[src/rtl/alu_pipe.sv]
// Handshaked ALU with a registered result/flag stage and iterative variable shifts.
// Define ALU_PIPE_MUL_EN to build the shift-add multiplier for op 1000 (otherwise it is illegal).
module alu_pipe #(
  parameter int WIDTH = 8,
  parameter int SHW   = $clog2(WIDTH)
) (
  input  logic             clk,
  input  logic             rst_n,
  input  logic             in_valid,
  output logic             in_ready,
  input  logic [WIDTH-1:0] a,
  input  logic [WIDTH-1:0] b,
  input  logic [3:0]       op,
  output logic             out_valid,
  input  logic             out_ready,
  output logic [WIDTH-1:0] result,
  output logic             carry,
  output logic             zero,
  output logic             negative,
  output logic             overflow,
  output logic             illegal
);

  localparam logic [1:0] ST_IDLE  = 2'd0;
  localparam logic [1:0] ST_SHIFT = 2'd1;
`ifdef ALU_PIPE_MUL_EN
  localparam logic [1:0] ST_MUL   = 2'd2;
  localparam logic [3:0] OP_MUL   = 4'h8;
  localparam logic [SHW:0] MUL_STEPS = (SHW+1)'(WIDTH);
`endif
  localparam logic [3:0] OP_ADD = 4'h0;
  localparam logic [3:0] OP_SUB = 4'h1;
  localparam logic [3:0] OP_AND = 4'h2;
  localparam logic [3:0] OP_OR  = 4'h3;
  localparam logic [3:0] OP_XOR = 4'h4;
  localparam logic [3:0] OP_SHL = 4'h5;
  localparam logic [3:0] OP_SHR = 4'h6;
  localparam logic [3:0] OP_EQ  = 4'h7;
  localparam logic [SHW:0] CNT_ONE = (SHW+1)'(1);

  logic [1:0]       state_q, state_d;
  logic [SHW:0]     cnt_q, cnt_d;
  logic [WIDTH-1:0] work_q, work_d;
  logic             left_q, left_d;
  logic             out_valid_q, out_valid_d;
  logic [WIDTH-1:0] result_q;
  logic             carry_q, zero_q, negative_q, overflow_q, illegal_q;

  logic             accept;
  logic [SHW-1:0]   shamt;
  logic [WIDTH:0]   sum, diff;
  logic [WIDTH-1:0] shifted;
  logic             shout;
  logic             ld_en;
  logic [WIDTH-1:0] ld_res;
  logic             ld_carry, ld_ovf, ld_ill;

  assign shamt    = b[SHW-1:0];
  assign sum      = {1'b0, a} + {1'b0, b};
  assign diff     = {1'b0, a} - {1'b0, b};
  assign shifted  = left_q ? {work_q[WIDTH-2:0], 1'b0} : {1'b0, work_q[WIDTH-1:1]};
  assign shout    = left_q ? work_q[WIDTH-1] : work_q[0];
  assign in_ready = rst_n && (state_q == ST_IDLE) && (!out_valid_q || out_ready);
  assign accept   = in_valid && in_ready;

`ifdef ALU_PIPE_MUL_EN
  logic [2*WIDTH-1:0] acc_q, acc_d, acc_step;
  logic [WIDTH-1:0]   mcand_q, mcand_d;
  logic [WIDTH:0]     mul_sum;

  // Multiplier lives in the low half of the accumulator and is consumed LSB first.
  assign mul_sum  = {1'b0, acc_q[2*WIDTH-1:WIDTH]} +
                    (acc_q[0] ? {1'b0, mcand_q} : {(WIDTH+1){1'b0}});
  assign acc_step = {mul_sum, acc_q[WIDTH-1:1]};
`endif

  // NOTE: every always_comb output gets a default first so no path leaves it unassigned (no latches).
  always_comb begin
    state_d  = state_q;
    cnt_d    = cnt_q;
    work_d   = work_q;
    left_d   = left_q;
    ld_en    = 1'b0;
    ld_res   = '0;
    ld_carry = 1'b0;
    ld_ovf   = 1'b0;
    ld_ill   = 1'b0;
`ifdef ALU_PIPE_MUL_EN
    acc_d    = acc_q;
    mcand_d  = mcand_q;
`endif
    case (state_q)
      ST_IDLE: begin
        if (accept) begin
          case (op)
            OP_ADD: begin
              ld_en    = 1'b1;
              ld_res   = sum[WIDTH-1:0];
              ld_carry = sum[WIDTH];
              ld_ovf   = (a[WIDTH-1] == b[WIDTH-1]) && (sum[WIDTH-1] != a[WIDTH-1]);
            end
            OP_SUB: begin
              ld_en    = 1'b1;
              ld_res   = diff[WIDTH-1:0];
              ld_carry = diff[WIDTH];
              ld_ovf   = (a[WIDTH-1] != b[WIDTH-1]) && (diff[WIDTH-1] != a[WIDTH-1]);
            end
            OP_AND: begin ld_en = 1'b1; ld_res = a & b; end
            OP_OR:  begin ld_en = 1'b1; ld_res = a | b; end
            OP_XOR: begin ld_en = 1'b1; ld_res = a ^ b; end
            OP_EQ:  begin ld_en = 1'b1; ld_res = {{(WIDTH-1){1'b0}}, a == b}; end
            OP_SHL, OP_SHR: begin
              if (shamt == '0) begin
                ld_en  = 1'b1;
                ld_res = a;
              end else begin
                state_d = ST_SHIFT;
                work_d  = a;
                cnt_d   = {1'b0, shamt};
                left_d  = (op == OP_SHL);
              end
            end
`ifdef ALU_PIPE_MUL_EN
            OP_MUL: begin
              state_d = ST_MUL;
              acc_d   = {{WIDTH{1'b0}}, b};
              mcand_d = a;
              cnt_d   = MUL_STEPS;
            end
`endif
            default: begin ld_en = 1'b1; ld_ill = 1'b1; end
          endcase
        end
      end
      ST_SHIFT: begin
        work_d = shifted;
        cnt_d  = cnt_q - CNT_ONE;
        if (cnt_q == CNT_ONE) begin
          ld_en    = 1'b1;
          ld_res   = shifted;
          ld_carry = shout;
          state_d  = ST_IDLE;
        end
      end
`ifdef ALU_PIPE_MUL_EN
      ST_MUL: begin
        acc_d = acc_step;
        cnt_d = cnt_q - CNT_ONE;
        if (cnt_q == CNT_ONE) begin
          ld_en    = 1'b1;
          ld_res   = acc_step[WIDTH-1:0];
          ld_carry = |acc_step[2*WIDTH-1:WIDTH];
          state_d  = ST_IDLE;
        end
      end
`endif
      default: state_d = ST_IDLE;
    endcase
  end

  // A load only ever happens into an empty or draining output stage, so it always wins.
  assign out_valid_d = ld_en || (out_valid_q && !out_ready);

  // NOTE: sequential state uses non-blocking assignments so every register samples pre-edge values.
  always_ff @(posedge clk) begin
    if (!rst_n) begin
      // NOTE: datapath registers are reset as well, so an aborted operation leaves nothing behind.
      state_q     <= ST_IDLE;
      cnt_q       <= '0;
      work_q      <= '0;
      left_q      <= 1'b0;
      out_valid_q <= 1'b0;
      result_q    <= '0;
      carry_q     <= 1'b0;
      zero_q      <= 1'b0;
      negative_q  <= 1'b0;
      overflow_q  <= 1'b0;
      illegal_q   <= 1'b0;
`ifdef ALU_PIPE_MUL_EN
      acc_q       <= '0;
      mcand_q     <= '0;
`endif
    end else begin
      state_q     <= state_d;
      cnt_q       <= cnt_d;
      work_q      <= work_d;
      left_q      <= left_d;
      out_valid_q <= out_valid_d;
      if (ld_en) begin
        result_q   <= ld_res;
        carry_q    <= ld_carry;
        zero_q     <= (ld_res == '0);
        negative_q <= ld_res[WIDTH-1];
        overflow_q <= ld_ovf;
        illegal_q  <= ld_ill;
      end
`ifdef ALU_PIPE_MUL_EN
      acc_q       <= acc_d;
      mcand_q     <= mcand_d;
`endif
    end
  end

  assign out_valid = out_valid_q;
  assign result    = result_q;
  assign carry     = carry_q;
  assign zero      = zero_q;
  assign negative  = negative_q;
  assign overflow  = overflow_q;
  assign illegal   = illegal_q;

endmodule
[config.mk]
export PLATFORM = asap7
export DESIGN_NAME = alu_pipe
export DESIGN_NICKNAME = d
export VERILOG_FILES = /design/src/rtl/alu_pipe.sv
export SDC_FILE = /design/constraint.sdc
export NUM_CORES = 1
export LEC_CHECK = 0
export BUFFER_PORTS_ARGS = -buffer_cell BUFx2_ASAP7_75t_R
export CORE_AREA = 1 1 11.1 11.3
export CORNER = TC
export DETAILED_ROUTE_END_ITERATION = 10
export DIE_AREA = 0 0 12.1 12.3
export PLACE_DENSITY_LB_ADDON = 0.15
export SKIP_LAST_GASP = 1
export SYNTH_ARGS = -nofsm -noshare
export SYNTH_HDL_FRONTEND = slang
export SYNTH_SLANG_ARGS = --single-unit
export TNS_END_PERCENT = 50
[constraint.sdc]
# times in ps, capacitances in fF
create_clock -name clk -period 560 [get_ports clk]
set_clock_uncertainty 10 [all_clocks]
set_input_delay 84 -clock clk [delete_from_list [all_inputs] [get_ports clk]]
set_output_delay 84 -clock clk [all_outputs]
set_load 0.5 [all_outputs]
### Yosys cells after proc, flatten, opt, wreduce, memory -nomap -nowiden

Cells that the tools add are included.

| word-level totals | value |
|---|---|
| output and inout port bits | 15 |
| input port bits | 24 |
| logic and storage cells | 91 |
| flip-flop bits (word level) | 29 |

| operators by class | value |
|---|---|
| reduce and logical (&&, ||, !) cells | 20 |
| $add $sub $neg | 3 |
| eq/ne operators | 18 |
| multiplexer cells | 35 |
| bitwise operators | 4 |

Operators with widths:

| kind | count |
|---|---|
| two-way mux 8 bit | 7 |
| case mux 8 bit (7 select lines) | 1 |
| case mux 8 bit (2 select lines) | 2 |
| equality test 4 x 3 -> 1 bit (second input constant) | 4 |
| two-way mux 1 bit | 12 |
| two-way mux 4 bit | 3 |
| AND reduction 4 bit | 3 |
| adder 8 x 8 -> 9 bit | 1 |
| subtractor 8 x 8 -> 9 bit | 1 |
| AND 8 bit | 1 |
| equality test 4 x 1 -> 1 bit (second input constant) | 2 |
| equality test 4 x 2 -> 1 bit (second input constant) | 2 |
| equality test 8 bit | 1 |
| zero test 8 bit | 1 |
| two-way mux 2 bit | 4 |
| bitwise OR 8 bit | 1 |
| case mux 1 bit (2 select lines) | 4 |
| case mux 4 bit (2 select lines) | 1 |
| OR reduction 8 bit | 1 |
| bitwise XOR 8 bit | 1 |
| logical AND 1 bit | 6 |
| != test 2 bit (second input constant) | 3 |
| zero test 4 bit | 1 |
| case mux 2 bit (2 select lines) | 1 |
| other kinds (12) | 16 |

### Logic depth before layout (Yosys ltp)

Gate-level depths: netlist (run 1).

| depth | value |
|---|---|
| depth in word-level cells | 7 |
| depth in mapped cells | 13 |

### Worst setup path before layout (run 1)

No wires, ideal clock.

| path | value |
|---|---|
| path kind | input-to-reg |
| from | in a[0] |
| to | reg zero_q (netlist: zero) |
| required time | 531.9 ps |
| setup slack | 124.9 ps |
| cell stages on the path | 13 |
| data arrival time | 407.0 ps |
| buffers on the path | 1 |
| path through | BUFx6f -> AND2x2 -> FAx1 -> INVx1 -> FAx1 -> INVx1 -> AO21x1 -> AO21x1 -> XNOR2x2 -> OA222x2 -> OA211x2 -> AND5x1 -> AO22x2 |

| between the ends | value |
|---|---|
| cells in the longest elaborated chain, start to end | 5 |
| elaborated cells on any way between the ends | 11 |
| classes of those cells | 2 x add/sub; 1 x eq/ne; 4 x mux; 3 x bitwise; 1 x reduce/logical |

RTL lines:

| item | RTL line | source |
|---|---|---|
| start: declaration | 11 | `input logic [WIDTH-1:0] a,` |
| subtractor 8 x 8 -> 9 bit (tied with other cells) | 60 | `assign diff = {1'b0, a} - {1'b0, b};` |
| case mux 8 bit (7 select lines) * | 95 | `case (op)` |
| two-way mux 8 bit * | 94 | `if (accept) begin` |
| case mux 8 bit (2 select lines) * | 92 | `case (state_q)` |
| zero test 8 bit * | 192 | `zero_q <= (ld_res == '0);` |
| end signal: assignment | 192 |  |
| end: declaration | 47 | `logic carry_q, zero_q, negative_q, overflow_q, illegal_q;` |

Every way passes the cells marked *; elsewhere a longest branch is shown, timed or not.
A chain may end at the register's enable or synchronous reset.

### Worst setup path in the final report (run 1)

Ends and elaborated chain as after synthesis.

==> results by stage, run 1 <==
Cells and area:
- The sequential cells in the finished layout cover a total of 7.87 um2.
- The layout overhead on the synthesized area is 7.18%.
- The number of nets in the layout is 432.
- The number of fill cells is 561.
- The top cell types in the final layout, fill and taps aside, are INVx1_ASAP7_75t_R (51), BUFx2_ASAP7_75t_R (41), AO21x1_ASAP7_75t_R (33).
- The most common library cell in the layout ignoring fill and taps is INVx1_ASAP7_75t_R.
- The final non-filler cell total is 478.
- The share of final-layout standard cells stronger than drive strength 1 is 41.3%.
- The multi-input gate area in the final layout is 31.4 um2.
- The repair_antennas step left the layout with diodes totalling 0.

Synth:
- The number of nets handed over by synthesis was 417.
- The cell count after synthesis is 390.
- A synthesized cell averages 0.113 um2.
- Among all flip-flop cells after synthesis, the most frequent one is DFFHQNx1_ASAP7_75t_R.
- The synthesized area is 44.2 um2.
- For this run, the number of Yosys warnings is 1.
- Of the synthesized area, sequential elements account for 17.8%.
- Counting flops and latches in the post-synthesis netlist gives 27.
- The number of distinct standard cells referenced by the synthesized netlist is 46.
- The share of flip-flops with an asynchronous set or reset is 0%.

Timing:
- The fraction of the cycle the final worst path needs is 73.1%.
- Summed over all failing endpoints, the final setup total negative slack is 0 ps.
- The minimum setup slack in the final design is 151 ps.
- The maximum frequency from static timing analysis is 2440 MHz.
- Hold is met by 43.1 ps.
- The number of pins with negative max-slew slack in the final report came to 0.
- The worst pin sits at a relative slew slack of 62.3%.
- The smallest clock period supported by the final layout is computed as 409 ps.
- The count of final hold-check violations is 0.
- Setup violations remaining at the end of the flow were counted as 0.
- Setup repair after global routing left no endpoint under its margin.
- The slew of the pin with the lowest slew margin is 121 ps.

Clock tree:
- The maximum number of buffers from clock root to sink is 2.
- In this run the number of H-tree levels came out at 1.
- TritonCTS built the clock tree.
- The clock sink total is 27.
- The clock edge transition at the registers on the reported setup and hold paths is 49 ps.
- After clock tree synthesis, the setup repair step added 0 buffers.
- Clock tree synthesis selected as its root buffer the cell BUFx2_ASAP7_75t_R.
- The clock buffer count from CTS is 3.
- The clock latency on the worst-skew pair is 56 ps.
- The number of hold buffers added after cts is 0.
- The number of instances resized during post-cts repair is 0.

Floorplan:
- The floorplan step defined a die boundary enclosing 149 um2.
- Pin placement for this block handled 39 I/O pins.
- The overall die width is 12.1 um.
- The core outline area is 100 um2.
- In this run the core area contains 37 standard-cell rows.
- The die extent in y is 12.3 um.
- For this configuration, the core starts out at a cell density of 44.1%.

Routing:
- The via count is 3624.
- The detailed router finished its first iteration with 99 violations.
- The number of iterations in the first detailed-routing pass is 5.
- Summed over all nets, wire length on M3 after detailed routing comes to 497 um.
- For this run, design rule violations remaining after detail routing come to 0.
- Summed over all nets, wire length on M4 after detailed routing comes to 86 um.
- The average detailed-routed wire length per instance is 2.22 um.
- The final wirelength is 1060 um.
- The detailed router put a total of 459 um of wire on M2.
- The number of nets with antenna violations after routing is 0.
- The number of vias per cell is 7.58.

Global routing:
- Entering global routing, the biggest net connects 24 pins.
- The total routing resource utilization after global routing is 8.47%.
- The wire length of the first global-routing pass is 1630 um.
- The aggregate global routing overflow is 0.
- The number of global-route vias before repair is 3186.

Min path:
- The class of the tightest hold or removal check is in2reg.
- The source of the worst hold timing path is out_ready.
- The path with the worst hold slack has its endpoint at out_valid$_SDFF_PN0_.
- The instance count along the most critical hold path is 3.

Critical path:
- The critical path startpoint category is a primary input.
- For the worst setup path, the data required time is 594 ps.
- The worst setup path is of the in2reg kind.
- Along the worst path, the maximum fanout reaches 9.
- The startpoint identified for the worst register-to-register timing path is state_q[0]$_SDFFE_PN0P_.
- The worst register-to-register path has a depth of 7.
- The worst register-to-register path has a setup slack of 157 ps.
- In this run the worst setup path begins at a[0].
- The worst register-to-register path ends at zero$_SDFFE_PN0P_.
- The data arrival time at the worst-slack endpoint is 443 ps.
- The worst setup path is captured at a flop.

Power:
- The cell area power density is 3510 nW/um2.
- The worst ir drop on vdd is 0.00189 V.
- The leakage power summed over all cells is 40.5 nW.

Flow run:
- Max-cap violations in this run came to 0.

Placement:
- The number of buffers added on ports is 38.
- Detailed placement finished with a half-perimeter wire length of 827 um.
- The placed instance count is 474.
- OpenSTA, run right after detailed placement, puts the worst setup slack at 91.2 ps.
- Routability-driven placement finished with a final weighted congestion of 0.551.

Outcome:
- The run finished with clean final reports.
==> where the power goes <==
group	internal [W]	switching, W
Combinational	0.0000295	0.0000323
Clock	0.0000232	0.0000194
Sequential	0.0000602	0.00000200
Total	0.000113	0.0000537
==> area by class of cell <==
| cell class | count | area share [%] |
|---|---|---|
| Clock buffer | 4 | 1.38 |
| Inverter | 55 | 5.20 |
| Multi-Input combinational cell | 279 | 66.2 |
| Sequential cell | 27 | 16.6 |
| Tap cell | 74 | 4.55 |
| Timing Repair Buffer | 39 | 6.03 |
==> synthesized netlist by cell type, types with 5 or more instances <==
| master | instances | area share, % |
|---|---|---|
| OR2x2_ASAP7_75t_R | 6 | 1.2 |
| AOI21x1_ASAP7_75t_R | 7 | 1.8 |
| XOR2x2_ASAP7_75t_R | 8 | 2.9 |
| BUFx2_ASAP7_75t_R | 17 | 2.8 |
| NOR2x1_ASAP7_75t_R | 10 | 2.0 |
| AOI211x1_ASAP7_75t_R | 5 | 2.0 |
| AO221x1_ASAP7_75t_R | 13 | 4.3 |
| OR4x1_ASAP7_75t_R | 7 | 1.6 |
| NAND2x1_ASAP7_75t_R | 30 | 5.9 |
| AND5x1_ASAP7_75t_R | 7 | 1.8 |
| AO32x1_ASAP7_75t_R | 5 | 1.3 |
| AND2x2_ASAP7_75t_R | 30 | 5.9 |
| OR3x1_ASAP7_75t_R | 7 | 1.4 |
| BUFx3_ASAP7_75t_R | 8 | 1.6 |
| AND4x1_ASAP7_75t_R | 6 | 1.4 |
| MAJx2_ASAP7_75t_R | 11 | 3.3 |
| INVx1_ASAP7_75t_R | 51 | 5.0 |
| OA21x2_ASAP7_75t_R | 22 | 5.1 |
| AND3x1_ASAP7_75t_R | 10 | 2.0 |
| OA211x2_ASAP7_75t_R | 24 | 6.3 |
| DFFHQNx1_ASAP7_75t_R | 27 | 18 |
| AO21x1_ASAP7_75t_R | 33 | 6.5 |
==> worst max-delay path, stage by stage <==
cell	delay, ps
BUFx2_ASAP7_75t_R	28
AND2x2_ASAP7_75t_R	29
FAx1_ASAP7_75t_R	28
INVx1_ASAP7_75t_R	21
FAx1_ASAP7_75t_R	25
INVx1_ASAP7_75t_R	23
AO21x1_ASAP7_75t_R	29
AO21x1_ASAP7_75t_R	24
XNOR2x2_ASAP7_75t_R	28
OA222x2_ASAP7_75t_R	32
OA211x2_ASAP7_75t_R	28
AND5x1_ASAP7_75t_R	39
AO22x2_ASAP7_75t_R	23
==> metrics by stage <==
stage          util (%)  power, W  area (um2)
6_report           47.3  0.000167        47.4
5_1_grt            47.3  0.000171        47.4
4_1_cts            47.3  0.000166        47.4
3_5_place_dp       46.6  0.000127        46.8
3_3_place_gp       46.6  0.000126        46.8
2_1_floorplan         -  0.000117        44.2
==> logic make-up after synthesis <==
kind of cell	after synthesis	synth area share, %
xor+xnor	13	4.75
flops	27	17.8
simple gates	121	26.2
compound gates	131	35.4
fa+ha+maj	14	4.65
buf+inv	84	11.2
==> how the worst max path moves through the flow <==
stage | slack, ps | end
3_3_place_gp | 96 | zero$_SDFFE_PN0P_
5_1_grt | 140 | zero$_SDFFE_PN0P_
2_1_floorplan | 125 | zero$_SDFFE_PN0P_
3_5_place_dp | 91 | zero$_SDFFE_PN0P_
6_report | 151 | zero$_SDFFE_PN0P_
4_1_cts | 153 | zero$_SDFFE_PN0P_
==> state kept, by name, indices dropped and copies added (netlist names) <==
name / flops
illegal: 1
carry: 1
result: 8
overflow: 1
zero: 1
cnt_q: 4
left_q: 1
out_valid: 1
state_q: 1
work_q: 8
==> routing by layer <==
layer	share of wire [%]	track usage [%]	vias to the layer above
M7	0	0	-
M6	0	0	0
M5	1.8	1.54	0
M4	8.1	1.73	18
M3	47	16.3	197
M2	43	21.5	1996
M1	-	-	1413
(Power assumes the default switching activity.)
==> inputs of run 2 (changes only) <==
--- a/config.mk
+++ b/config.mk
@@ -5,11 +5,12 @@
 export SDC_FILE = /design/constraint.sdc
 export NUM_CORES = 1
 export LEC_CHECK = 0
+export ABC_AREA = 1
 export BUFFER_PORTS_ARGS = -buffer_cell BUFx2_ASAP7_75t_R
-export CORE_AREA = 1 1 11.1 11.3
+export CORE_AREA = 1 1 11.2 11.4
 export CORNER = TC
 export DETAILED_ROUTE_END_ITERATION = 10
-export DIE_AREA = 0 0 12.1 12.3
+export DIE_AREA = 0 0 12.2 12.4
 export PLACE_DENSITY_LB_ADDON = 0.15
 export SKIP_LAST_GASP = 1
 export SYNTH_ARGS = -nofsm -noshare
==> constraint.sdc (replaced) <==
# times in ps, capacitances in fF
create_clock -name clk -period 355 [get_ports clk]
set_clock_uncertainty 10 [all_clocks]
set_input_delay 53.25 -clock clk [delete_from_list [all_inputs] [get_ports clk]]
set_output_delay 53.25 -clock clk [all_outputs]
set_load 0.5 [all_outputs]
==> results by stage, run 2 <==
Critical path:
- The data arrival time at the worst-slack endpoint is 355 ps (was 443 ps).
- The beginning of the critical path is out_valid$_SDFF_PN0_ (was a[0]).
- The data required time at the worst endpoint was 392 ps (was 594 ps).
- The cell type of the slowest stage on the worst timing path was DFFHQNx1_ASAP7_75t_R (was AND5x1_ASAP7_75t_R).
- The critical path startpoint category was a flop (was primary input).
- Critical path, cell by cell: NOR2x1 > NOR3x2 > AND2x4 > INVx3 > NOR2x2 > NOR2x1 > BUFx6f > INVx2 > OA21x2 > OA21x2 (was BUFx2 > AND2x2 > FAx1 > INVx1 > FAx1 > INVx1 > AO21x1 > AO21x1 > XNOR2x2 > OA222x2 > OA211x2 > AND5x1 > AO22x2).
- The worst flop-to-flop path endpoint is cnt_q[0]$_SDFFE_PN0P_ (was zero$_SDFFE_PN0P_).
- The launch instance of the worst register-to-register path is out_valid$_SDFF_PN0_ (was state_q[0]$_SDFFE_PN0P_).
- The critical path class is reg2reg (was in2reg).
- The delay of the slowest cell on the worst path was 65 ps (was 39 ps).
- The highest net fanout along the worst path is 13 (was 9).
- The number of cells on the worst reg-to-reg path came to 10 (was 7).
- The type of element capturing the critical path was a flop (unchanged).
- The internal reg-to-reg setup slack is 38 ps (was 157 ps).

Cells and area:
- Top library cells by usage in the layout, fill and taps aside: NAND2x1_ASAP7_75t_R (64), INVx1_ASAP7_75t_R (63), NOR2x1_ASAP7_75t_R (45) (was INVx1_ASAP7_75t_R (51), BUFx2_ASAP7_75t_R (41), AO21x1_ASAP7_75t_R (33)).
- The final non-filler cell total is 552 (was 478).
- The utilization after layout is 50.0% (was 47.3%).
- The layout overhead on the synthesized area is 14.0% (was 7.18%).
- The number of nets in the layout is 504 (was 432).
- The design area came to 52.1 um2 (was 47.4 um2).
- The most common library cell in the layout ignoring fill and taps is NAND2x1_ASAP7_75t_R (was INVx1_ASAP7_75t_R).
- The share of final-layout standard cells stronger than drive strength 1 came to 33.0% (was 41.3%).
- The count of inserted antenna diode cells came to 0 (unchanged).

Clock tree:
- The TritonCTS clock tree is done (unchanged).
- The clock latency on the worst-skew pair is 53 ps (was 56 ps).
- The clock sink total was 27 (unchanged).
- The clock edge transition at the registers on the reported setup and hold paths was 47 ps (was 49 ps).
- The clock buffer count from CTS is 3 (unchanged).
- The number of levels the H-tree was split into is 1 (unchanged).
- The number of instances resized during post-cts repair came to 0 (unchanged).
- The maximum number of buffers from clock root to sink is 2 (unchanged).
- The root buffer selected by CTS was BUFx2_ASAP7_75t_R (unchanged).
- The post-CTS setup buffer count is 0 (unchanged).
- The number of hold buffers added after cts was 0 (unchanged).

Timing:
- Timing would allow up to 3150 MHz.
- The slew of the pin with the lowest slew margin is 92.4 ps (was 121 ps).
- The final critical path takes up 89.4% of the cycle.
- The worst path needs 317 ps of the cycle, external delays included.
- The setup-violating endpoint count in the final report was 0 (unchanged).
- The count of final hold-check violations is 0 (unchanged).
- The worst relative slew slack came to 71.1% (was 62.3%).
- Setup repair after global routing missed its margin: no (unchanged).
- The hold slack came to 19.8 ps (was 43.1 ps).
- The number of pins with negative max-slew slack in the final report is 0 (unchanged).

Synth:
- The xor/xnor cell area share of the yosys netlist is 3.51% (was 4.75%).
- The net count after synthesis came to 450 (was 417).
- The most repeated cell in the gate-level netlist after synthesis was NAND2x1_ASAP7_75t_R (was INVx1_ASAP7_75t_R).
- The number of warnings reported in the yosys synthesis log was 1 (unchanged).
- The prevailing post-synth register cell is DFFHQNx1_ASAP7_75t_R (unchanged).
- Synth top cells by count: NAND2x1_ASAP7_75t_R (64), INVx1_ASAP7_75t_R (63), NOR2x1_ASAP7_75t_R (45), AOI21x1_ASAP7_75t_R (28), DFFHQNx1_ASAP7_75t_R (27) (was INVx1_ASAP7_75t_R (51), AO21x1_ASAP7_75t_R (33), AND2x2_ASAP7_75t_R (30), NAND2x1_ASAP7_75t_R (30), DFFHQNx1_ASAP7_75t_R (27)).
- Cell types occupying the most area after synthesis: DFFHQNx1_ASAP7_75t_R (17%), NAND2x1_ASAP7_75t_R (12%), NOR2x1_ASAP7_75t_R (8.6%), AOI21x1_ASAP7_75t_R (7.1%), OAI21x1_ASAP7_75t_R (6.6%) (was DFFHQNx1_ASAP7_75t_R (18%), AO21x1_ASAP7_75t_R (6.5%), OA211x2_ASAP7_75t_R (6.3%), AND2x2_ASAP7_75t_R (5.9%), NAND2x1_ASAP7_75t_R (5.9%)).
- The simple-gate portion of the synthesized area was 38.7% (was 26.2%).
- The mean cell area of the mapped netlist is 0.108 um2 (was 0.113 um2).
- The cell count after synthesis was 423 (was 390).
- The top-area cell type share of the netlist area came to 17.2% (was 17.8%).
- The share of flip-flops with an asynchronous set or reset is 0% (unchanged).
- The number of distinct standard cells referenced by the synthesized netlist was 34 (was 46).
- The synthesized area is 45.7 um2 (was 44.2 um2).
- The compound-gate portion of the synthesized area was 28.9% (was 35.4%).
- The dominant combinational cell family by area after synthesis is simple AND/OR/NAND/NOR gates (was compound AO/OA/AOI/OAI gates).
- The register bit total from synthesis is 27 (unchanged).
- The post-synthesis adder-cell area fraction is 1.34% (was 4.65%).
- The cell taking the most area after synthesis is DFFHQNx1_ASAP7_75t_R (unchanged).
- The sequential fraction of the synthesis area was 17.2% (was 17.8%).

Flow run:
- The number of max-capacitance violations reported is 0 (unchanged).

Placement:
- The number of buffers added on ports is 38 (unchanged).
- The standard cell area after detailed placement is 51.7 um2 (was 46.8 um2).
- The routability-driven placement congestion ratio is 0.574 (was 0.551).
- The half-perimeter wire length of the detailed placement result was 821 um (was 827 um).
- The placed instance count came to 548 (was 474).

Routing:
- The M4 wire length came to 69 um (was 86 um).
- The sum of M3 wire segment lengths after detailed routing was 473 um (was 497 um).
- The DRC violation total after the first TritonRoute iteration is 81 (was 99).
- The number of vias per cell is 6.30 (was 7.58).
- The final wirelength was 969 um (was 1060 um).
- The number of remaining DRC errors was 0 (unchanged).
- The number of nets with antenna violations after routing was 0 (unchanged).
- The average detailed-routed wire length per instance came to 1.76 um (was 2.22 um).
- The via count was 3475 (was 3624).
- The M2 routed wirelength after detailed routing is 413 um (was 459 um).
- The number of iterations in the first detailed-routing pass is 2 (was 5).

Global routing:
- The total routing resource utilization after global routing is 8.04% (was 8.47%).
- The aggregate global routing overflow was 0 (unchanged).
- The routing usage on M4 came to 1.39% (was 1.73%).
- The M2 global-route usage is 19.5% (was 21.5%).
- The highest-utilization routing layer at the global route stage is M2 (unchanged).
- The fraction of M3 tracks used by global routing is 16.7% (was 16.3%).
- The wire length of the first global-routing pass is 1570 um (was 1630 um).
- The largest net degree at the start of global routing came to 20 (was 24).
- The number of global-route vias before repair is 3255 (was 3186).

Min path:
- The source of the worst hold timing path is out_ready (unchanged).
- The endpoint with the worst hold slack is out_valid$_SDFF_PN0_ (unchanged).
- The class of the tightest hold or removal check is in2reg (unchanged).
- The instance count along the most critical hold path came to 3 (unchanged).

Floorplan:
- The core outline area came to 104 um2 (was 100 um2).
- The die extent in y is 12.4 um (was 12.3 um).
- The row count is 38 (was 37).
- The initial core utilization is 43.9% (was 44.1%).
- The overall die width is 12.2 um (was 12.1 um).
- The I/O pin count is 39 (unchanged).
- The area of the die is 151 um2 (was 149 um2).

Power:
- The part of the power in registers is 37.8% (was 37.3%).
- The switching power as a share of total power is 37.4% (was 32.2%).
- The cell area power density is 4850 nW/um2 (was 3510 nW/um2).
- The internal portion of total power came to 0.000158 W (was 0.000113 W).
- The leakage power summed over all cells came to 44.4 nW (was 40.5 nW).
- The part of the total power dissipated in the clock network is 19.4% (was 25.6%).
- The net switching power was 0.0000944 W (was 0.0000537 W).
- The worst ir drop on vdd is 0.00229 V (was 0.00189 V).
- The part of the total power dissipated in combinational logic was 42.8% (was 37.1%).
- The total power was 0.000253 W (was 0.000167 W).

Outcome:
- Run status: completed (unchanged).
## run 2: cell types whose count changed after synthesis, sizes merged, moves of 13 or more
cell and change:
OAI21 +23, BUF -16, NOR2 +37, INV +21
AO221 -13, OA211 -21, AO21 -14, AOI21 +21
NAND2 +45
## run 2: logic make-up after synthesis
kind of cell    Yosys count
xor+xnor                 10
buf+inv                  89
simple gates            176
compound gates          118
fa+ha+maj                 3
flops                    27
## run 2: metrics by stage
step	setup slack (ps)	setup TNS, ps
after detailed placement	-16.0	-33.6
after global routing	26.7	0
after global placement	-12.4	-24.0
after floorplan	5.37	0
after CTS	38.2	0
final	37.5	0
## run 2: cell type report
cell class | count | area (um2)
fillers | 604 | 52.0
repair buffers | 62 | 4.93
well taps | 76 | 2.22
clock buffers | 4 | 0.423
inverters | 76 | 3.57
multi-input cells | 307 | 33.1
flip-flops and latches | 27 | 7.87
## run 2: worst max-delay path: cells and delay by family (launching register included)
kind / cells / cell delay (ps)
AOI/OAI and AO/OA: 2 / 51
and+or+nand+nor: 5 / 113
DFF: 1 / 65
buffers and inverters: 3 / 69
## run 2: power by group through the flow
| stage | Clock (W) | Combinational, W | Sequential, W |
|---|---|---|---|
| after floorplan | 0 | 0.0000854 | 0.0000996 |
| after global placement | 0 | 0.000108 | 0.0000997 |
| after detailed placement | 0 | 0.000109 | 0.0000997 |
| after CTS | 0.0000489 | 0.000109 | 0.0000955 |
| after global routing | 0.0000510 | 0.000114 | 0.0000956 |
| final | 0.0000489 | 0.000108 | 0.0000954 |
## run 2: how the worst max path moves through the flow
| stage | to | slack [ps] | cells past startpoint |
|---|---|---|---|
| 2_1_floorplan | zero$_SDFFE_PN0P_ | 5 | 14 |
| 3_3_place_gp | zero$_SDFFE_PN0P_ | -12 | 15 |
| 3_5_place_dp | zero$_SDFFE_PN0P_ | -16 | 15 |
| 4_1_cts | cnt_q[0]$_SDFFE_PN0P_ | 38 | 10 |
| 5_1_grt | cnt_q[0]$_SDFFE_PN0P_ | 27 | 10 |
| 6_report | cnt_q[0]$_SDFFE_PN0P_ | 38 | 10 |
## run 2: metal layers
layer	up-vias	share of wire [%]
M7	-	0
M6	0	0
M5	0	1.3
M4	14	7.1
M3	142	49
M2	1872	43
M1	1447	-
==> inputs of run 3 (changes only) <==
--- a/config.mk
+++ b/config.mk
@@ -7,10 +7,10 @@
 export LEC_CHECK = 0
 export ABC_AREA = 1
 export BUFFER_PORTS_ARGS = -buffer_cell BUFx2_ASAP7_75t_R
-export CORE_AREA = 1 1 11.2 11.4
+export CORE_AREA = 2 2 11.7 11.9
 export CORNER = TC
 export DETAILED_ROUTE_END_ITERATION = 10
-export DIE_AREA = 0 0 12.2 12.4
+export DIE_AREA = 0 0 13.7 13.9
 export PLACE_DENSITY_LB_ADDON = 0.15
 export SKIP_LAST_GASP = 1
 export SYNTH_ARGS = -nofsm -noshare
==> results by stage, run 3 (same netlist as run 2, synthesis figures left out) <==
Critical path:
- The data arrival time at the worst-slack endpoint is 355 ps (about the same).
- The data required time at the worst endpoint is 390 ps (was 392 ps).
- The timing endpoint of the critical path was work_q[7]$_SDFFE_PN0P_ (was cnt_q[0]$_SDFFE_PN0P_).
- Critical path, cell by cell: INVx2 > NOR3x2 > AND2x4 > INVx3 > NOR2x2 > NOR2x1 > BUFx3 > OA21x2 > OA21x2 (was NOR2x1 > NOR3x2 > AND2x4 > INVx3 > NOR2x2 > NOR2x1 > BUFx6f > INVx2 > OA21x2 > OA21x2).
- The worst flop-to-flop path endpoint is work_q[7]$_SDFFE_PN0P_ (was cnt_q[0]$_SDFFE_PN0P_).
- The critical path class is reg2reg (unchanged).
- The number of cells on the worst reg-to-reg path came to 9 (was 10).
- The beginning of the critical path was state_q[0]$_SDFFE_PN0P_ (was out_valid$_SDFF_PN0_).
- The cell type of the slowest stage on the worst timing path is DFFHQNx1_ASAP7_75t_R (unchanged).
- Counting stages on the worst path, the most repeated cell is OA21x2_ASAP7_75t_R.
- The delay of the slowest cell on the worst path was 77 ps (was 65 ps).
- The type of element capturing the critical path was a flop (unchanged).
- The critical path startpoint category is a flop (unchanged).
- The launch instance of the worst register-to-register path is state_q[0]$_SDFFE_PN0P_ (was out_valid$_SDFF_PN0_).
- The highest net fanout along the worst path is 12 (was 13).
- The internal reg-to-reg setup slack was 34 ps (was 38 ps).

Timing:
- The hold slack came to 16.8 ps (was 19.8 ps).
- The final setup TNS came to 0 ps (unchanged).
- The shortest clock period the worst path allows after layout is 321 ps (was 317 ps).
- The slew of the pin with the lowest slew margin came to 93.3 ps (was 92.4 ps).
- The fraction of the cycle the final worst path needs is 90.3% (was 89.4%).
- The count of final hold-check violations came to 0 (unchanged).
- The number of pins with negative max-slew slack in the final report is 0 (unchanged).
- The worst relative slew slack is 70.8% (was 71.1%).
- The maximum frequency from static timing analysis is 3120 MHz (was 3150 MHz).
- The setup-violating endpoint count in the final report is 0 (unchanged).
- Setup repair after global routing missed its margin: no (unchanged).

Placement:
- The half-perimeter wire length of the detailed placement result came to 848 um (was 821 um).
- The routability-driven placement congestion ratio is 0.585 (was 0.574).
- The placed instance count is 545 (was 548).
- The number of buffers added on ports was 38 (unchanged).

Cells and area:
- The number of nets in the layout is 505 (was 504).
- The layout overhead on the synthesized area was 14.5% (was 14.0%).
- The most common library cell in the layout ignoring fill and taps is NAND2x1_ASAP7_75t_R (unchanged).
- The count of inserted antenna diode cells is 0 (unchanged).
- The number of fill cells is 568 (was 604).
- The final non-filler cell total was 549 (was 552).
- The multi-input gate area in the final layout was 33.1 um2 (unchanged).
- The share of final-layout standard cells stronger than drive strength 1 was 33.1% (was 33.0%).
- Top library cells by usage in the layout, fill and taps aside: NAND2x1_ASAP7_75t_R (64), INVx1_ASAP7_75t_R (63), NOR2x1_ASAP7_75t_R (45) (unchanged).
- The utilization after layout is 56.0% (was 50.0%).
- The area of all sequential standard cells came to 7.87 um2 (unchanged).

Power:
- The part of the power in registers came to 35.2% (was 37.8%).
- The net switching power is 0.0000963 W (was 0.0000944 W).
- The total power is 0.000271 W (was 0.000253 W).
- The switching power as a share of total power is 35.5% (was 37.4%).
- The internal portion of total power is 0.000175 W (was 0.000158 W).
- The worst ir drop on vdd is 0.00264 V (was 0.00229 V).
- The part of the total power dissipated in the clock network was 24.6% (was 19.4%).
- The cell area power density came to 5190 nW/um2 (was 4850 nW/um2).
- The part of the total power dissipated in combinational logic is 40.2% (was 42.8%).
- The leakage power summed over all cells came to 44.7 nW (was 44.4 nW).

Global routing:
- The number of global-route vias before repair is 3236 (was 3255).
- The total routing resource utilization after global routing was 6.35% (was 8.04%).
- The largest net degree at the start of global routing is 20 (unchanged).
- The aggregate global routing overflow is 0 (unchanged).
- The wire length of the first global-routing pass came to 1620 um (was 1570 um).

Outcome:
- Run status: completed (unchanged).

Routing:
- The number of nets with antenna violations after routing came to 0 (unchanged).
- The average detailed-routed wire length per instance is 1.80 um (was 1.76 um).
- The number of vias per cell is 6.30 (about the same).
- The number of iterations in the first detailed-routing pass came to 3 (was 2).
- The number of remaining DRC errors is 0 (unchanged).
- The via count was 3461 (was 3475).
- The final wirelength was 987 um (was 969 um).
- The DRC violation total after the first TritonRoute iteration is 56 (was 81).

Clock tree:
- The number of levels the H-tree was split into is 1 (unchanged).
- The clock buffer count from CTS is 3 (unchanged).
- The TritonCTS clock tree is done (unchanged).
- The clock edge transition at the registers on the reported setup and hold paths is 51 ps (was 47 ps).
- The number of instances resized during post-cts repair is 0 (unchanged).
- The number of hold buffers added after cts is 0 (unchanged).
- The clock sink total came to 27 (unchanged).
- The root buffer selected by CTS is BUFx2_ASAP7_75t_R (unchanged).
- The post-CTS setup buffer count was 0 (unchanged).
- The maximum number of buffers from clock root to sink is 2 (unchanged).
- The clock latency on the worst-skew pair is 54 ps (was 53 ps).

Floorplan:
- The initial core utilization is 48.9% (was 43.9%).
- The I/O pin count is 39 (unchanged).
- The die extent in y is 13.9 um (was 12.4 um).
- The overall die width came to 13.7 um (was 12.2 um).
- The area of the die was 190 um2 (was 151 um2).
- The core outline area came to 93.4 um2 (was 104 um2).
- The row count is 36 (was 38).

Flow run:
- The number of max-capacitance violations reported is 0 (unchanged).

Min path:
- The class of the tightest hold or removal check was in2reg (unchanged).
- The source of the worst hold timing path is out_ready (unchanged).
run 3: cell types whose count changed in the layout (fill, tap and decap cells not counted):
cell                previous run  this run
BUFx3_ASAP7_75t_R             23        24
BUFx24_ASAP7_75t_R             0         1
BUFx10_ASAP7_75t_R             1         0
run 3: metal layers:
metal	wire, um	global-route usage, %	vias up
M7	0	0	-
M6	0	0	0
M5	21	0.928	0
M4	77	1.85	18
M3	467	12.8	140
M2	420	15.0	1854
M1	-	-	1449
run 3: worst max-delay path: cells and delay by family (launching register included):
kind,cells,cell delay (ps)
AOI/OAI and AO/OA,2,49
buffers and inverters,3,77
DFF,1,77
and+or+nand+nor,4,90
run 3: final cells by class:
class | count | area share [%]
Multi-Input combinational cell | 307 | 63.3
Sequential cell | 27 | 15.0
Timing Repair Buffer | 63 | 9.58
Inverter | 76 | 6.83
Tap cell | 72 | 4.01
Clock buffer | 4 | 1.25
run 3: worst min-delay path by stage:
| stage | to | cells past startpoint |
|---|---|---|
| floorplan | work_q[2]$_SDFFE_PN0P_ | 2 |
| global placement | work_q[2]$_SDFFE_PN0P_ | 2 |
| detailed placement | work_q[2]$_SDFFE_PN0P_ | 2 |
| CTS | out_valid$_SDFF_PN0_ | 3 |
| global route | out_valid$_SDFF_PN0_ | 3 |
| finish | out_valid$_SDFF_PN0_ | 3 |
run 3: stage by stage:
| step | worst slack (ps) | instance area, um2 |
|---|---|---|
| 6_report | 34.4 | 52.3 |
| 4_1_cts | 39.1 | 52.3 |
| 3_3_place_gp | -9.33 | 51.7 |
| 2_1_floorplan | 5.37 | 45.7 |
| 3_5_place_dp | -12.3 | 51.7 |
| 5_1_grt | 28.2 | 52.3 |
run 3: power by group through the flow:
stage	Clock, W	Sequential, W	Combinational [W]
after detailed placement	0	0.0000998	0.000110
after global routing	0.0000690	0.0000957	0.000115
after CTS	0.0000668	0.0000955	0.000110
after global placement	0	0.0000997	0.000109
after floorplan	0	0.0000996	0.0000854
final	0.0000666	0.0000955	0.000109
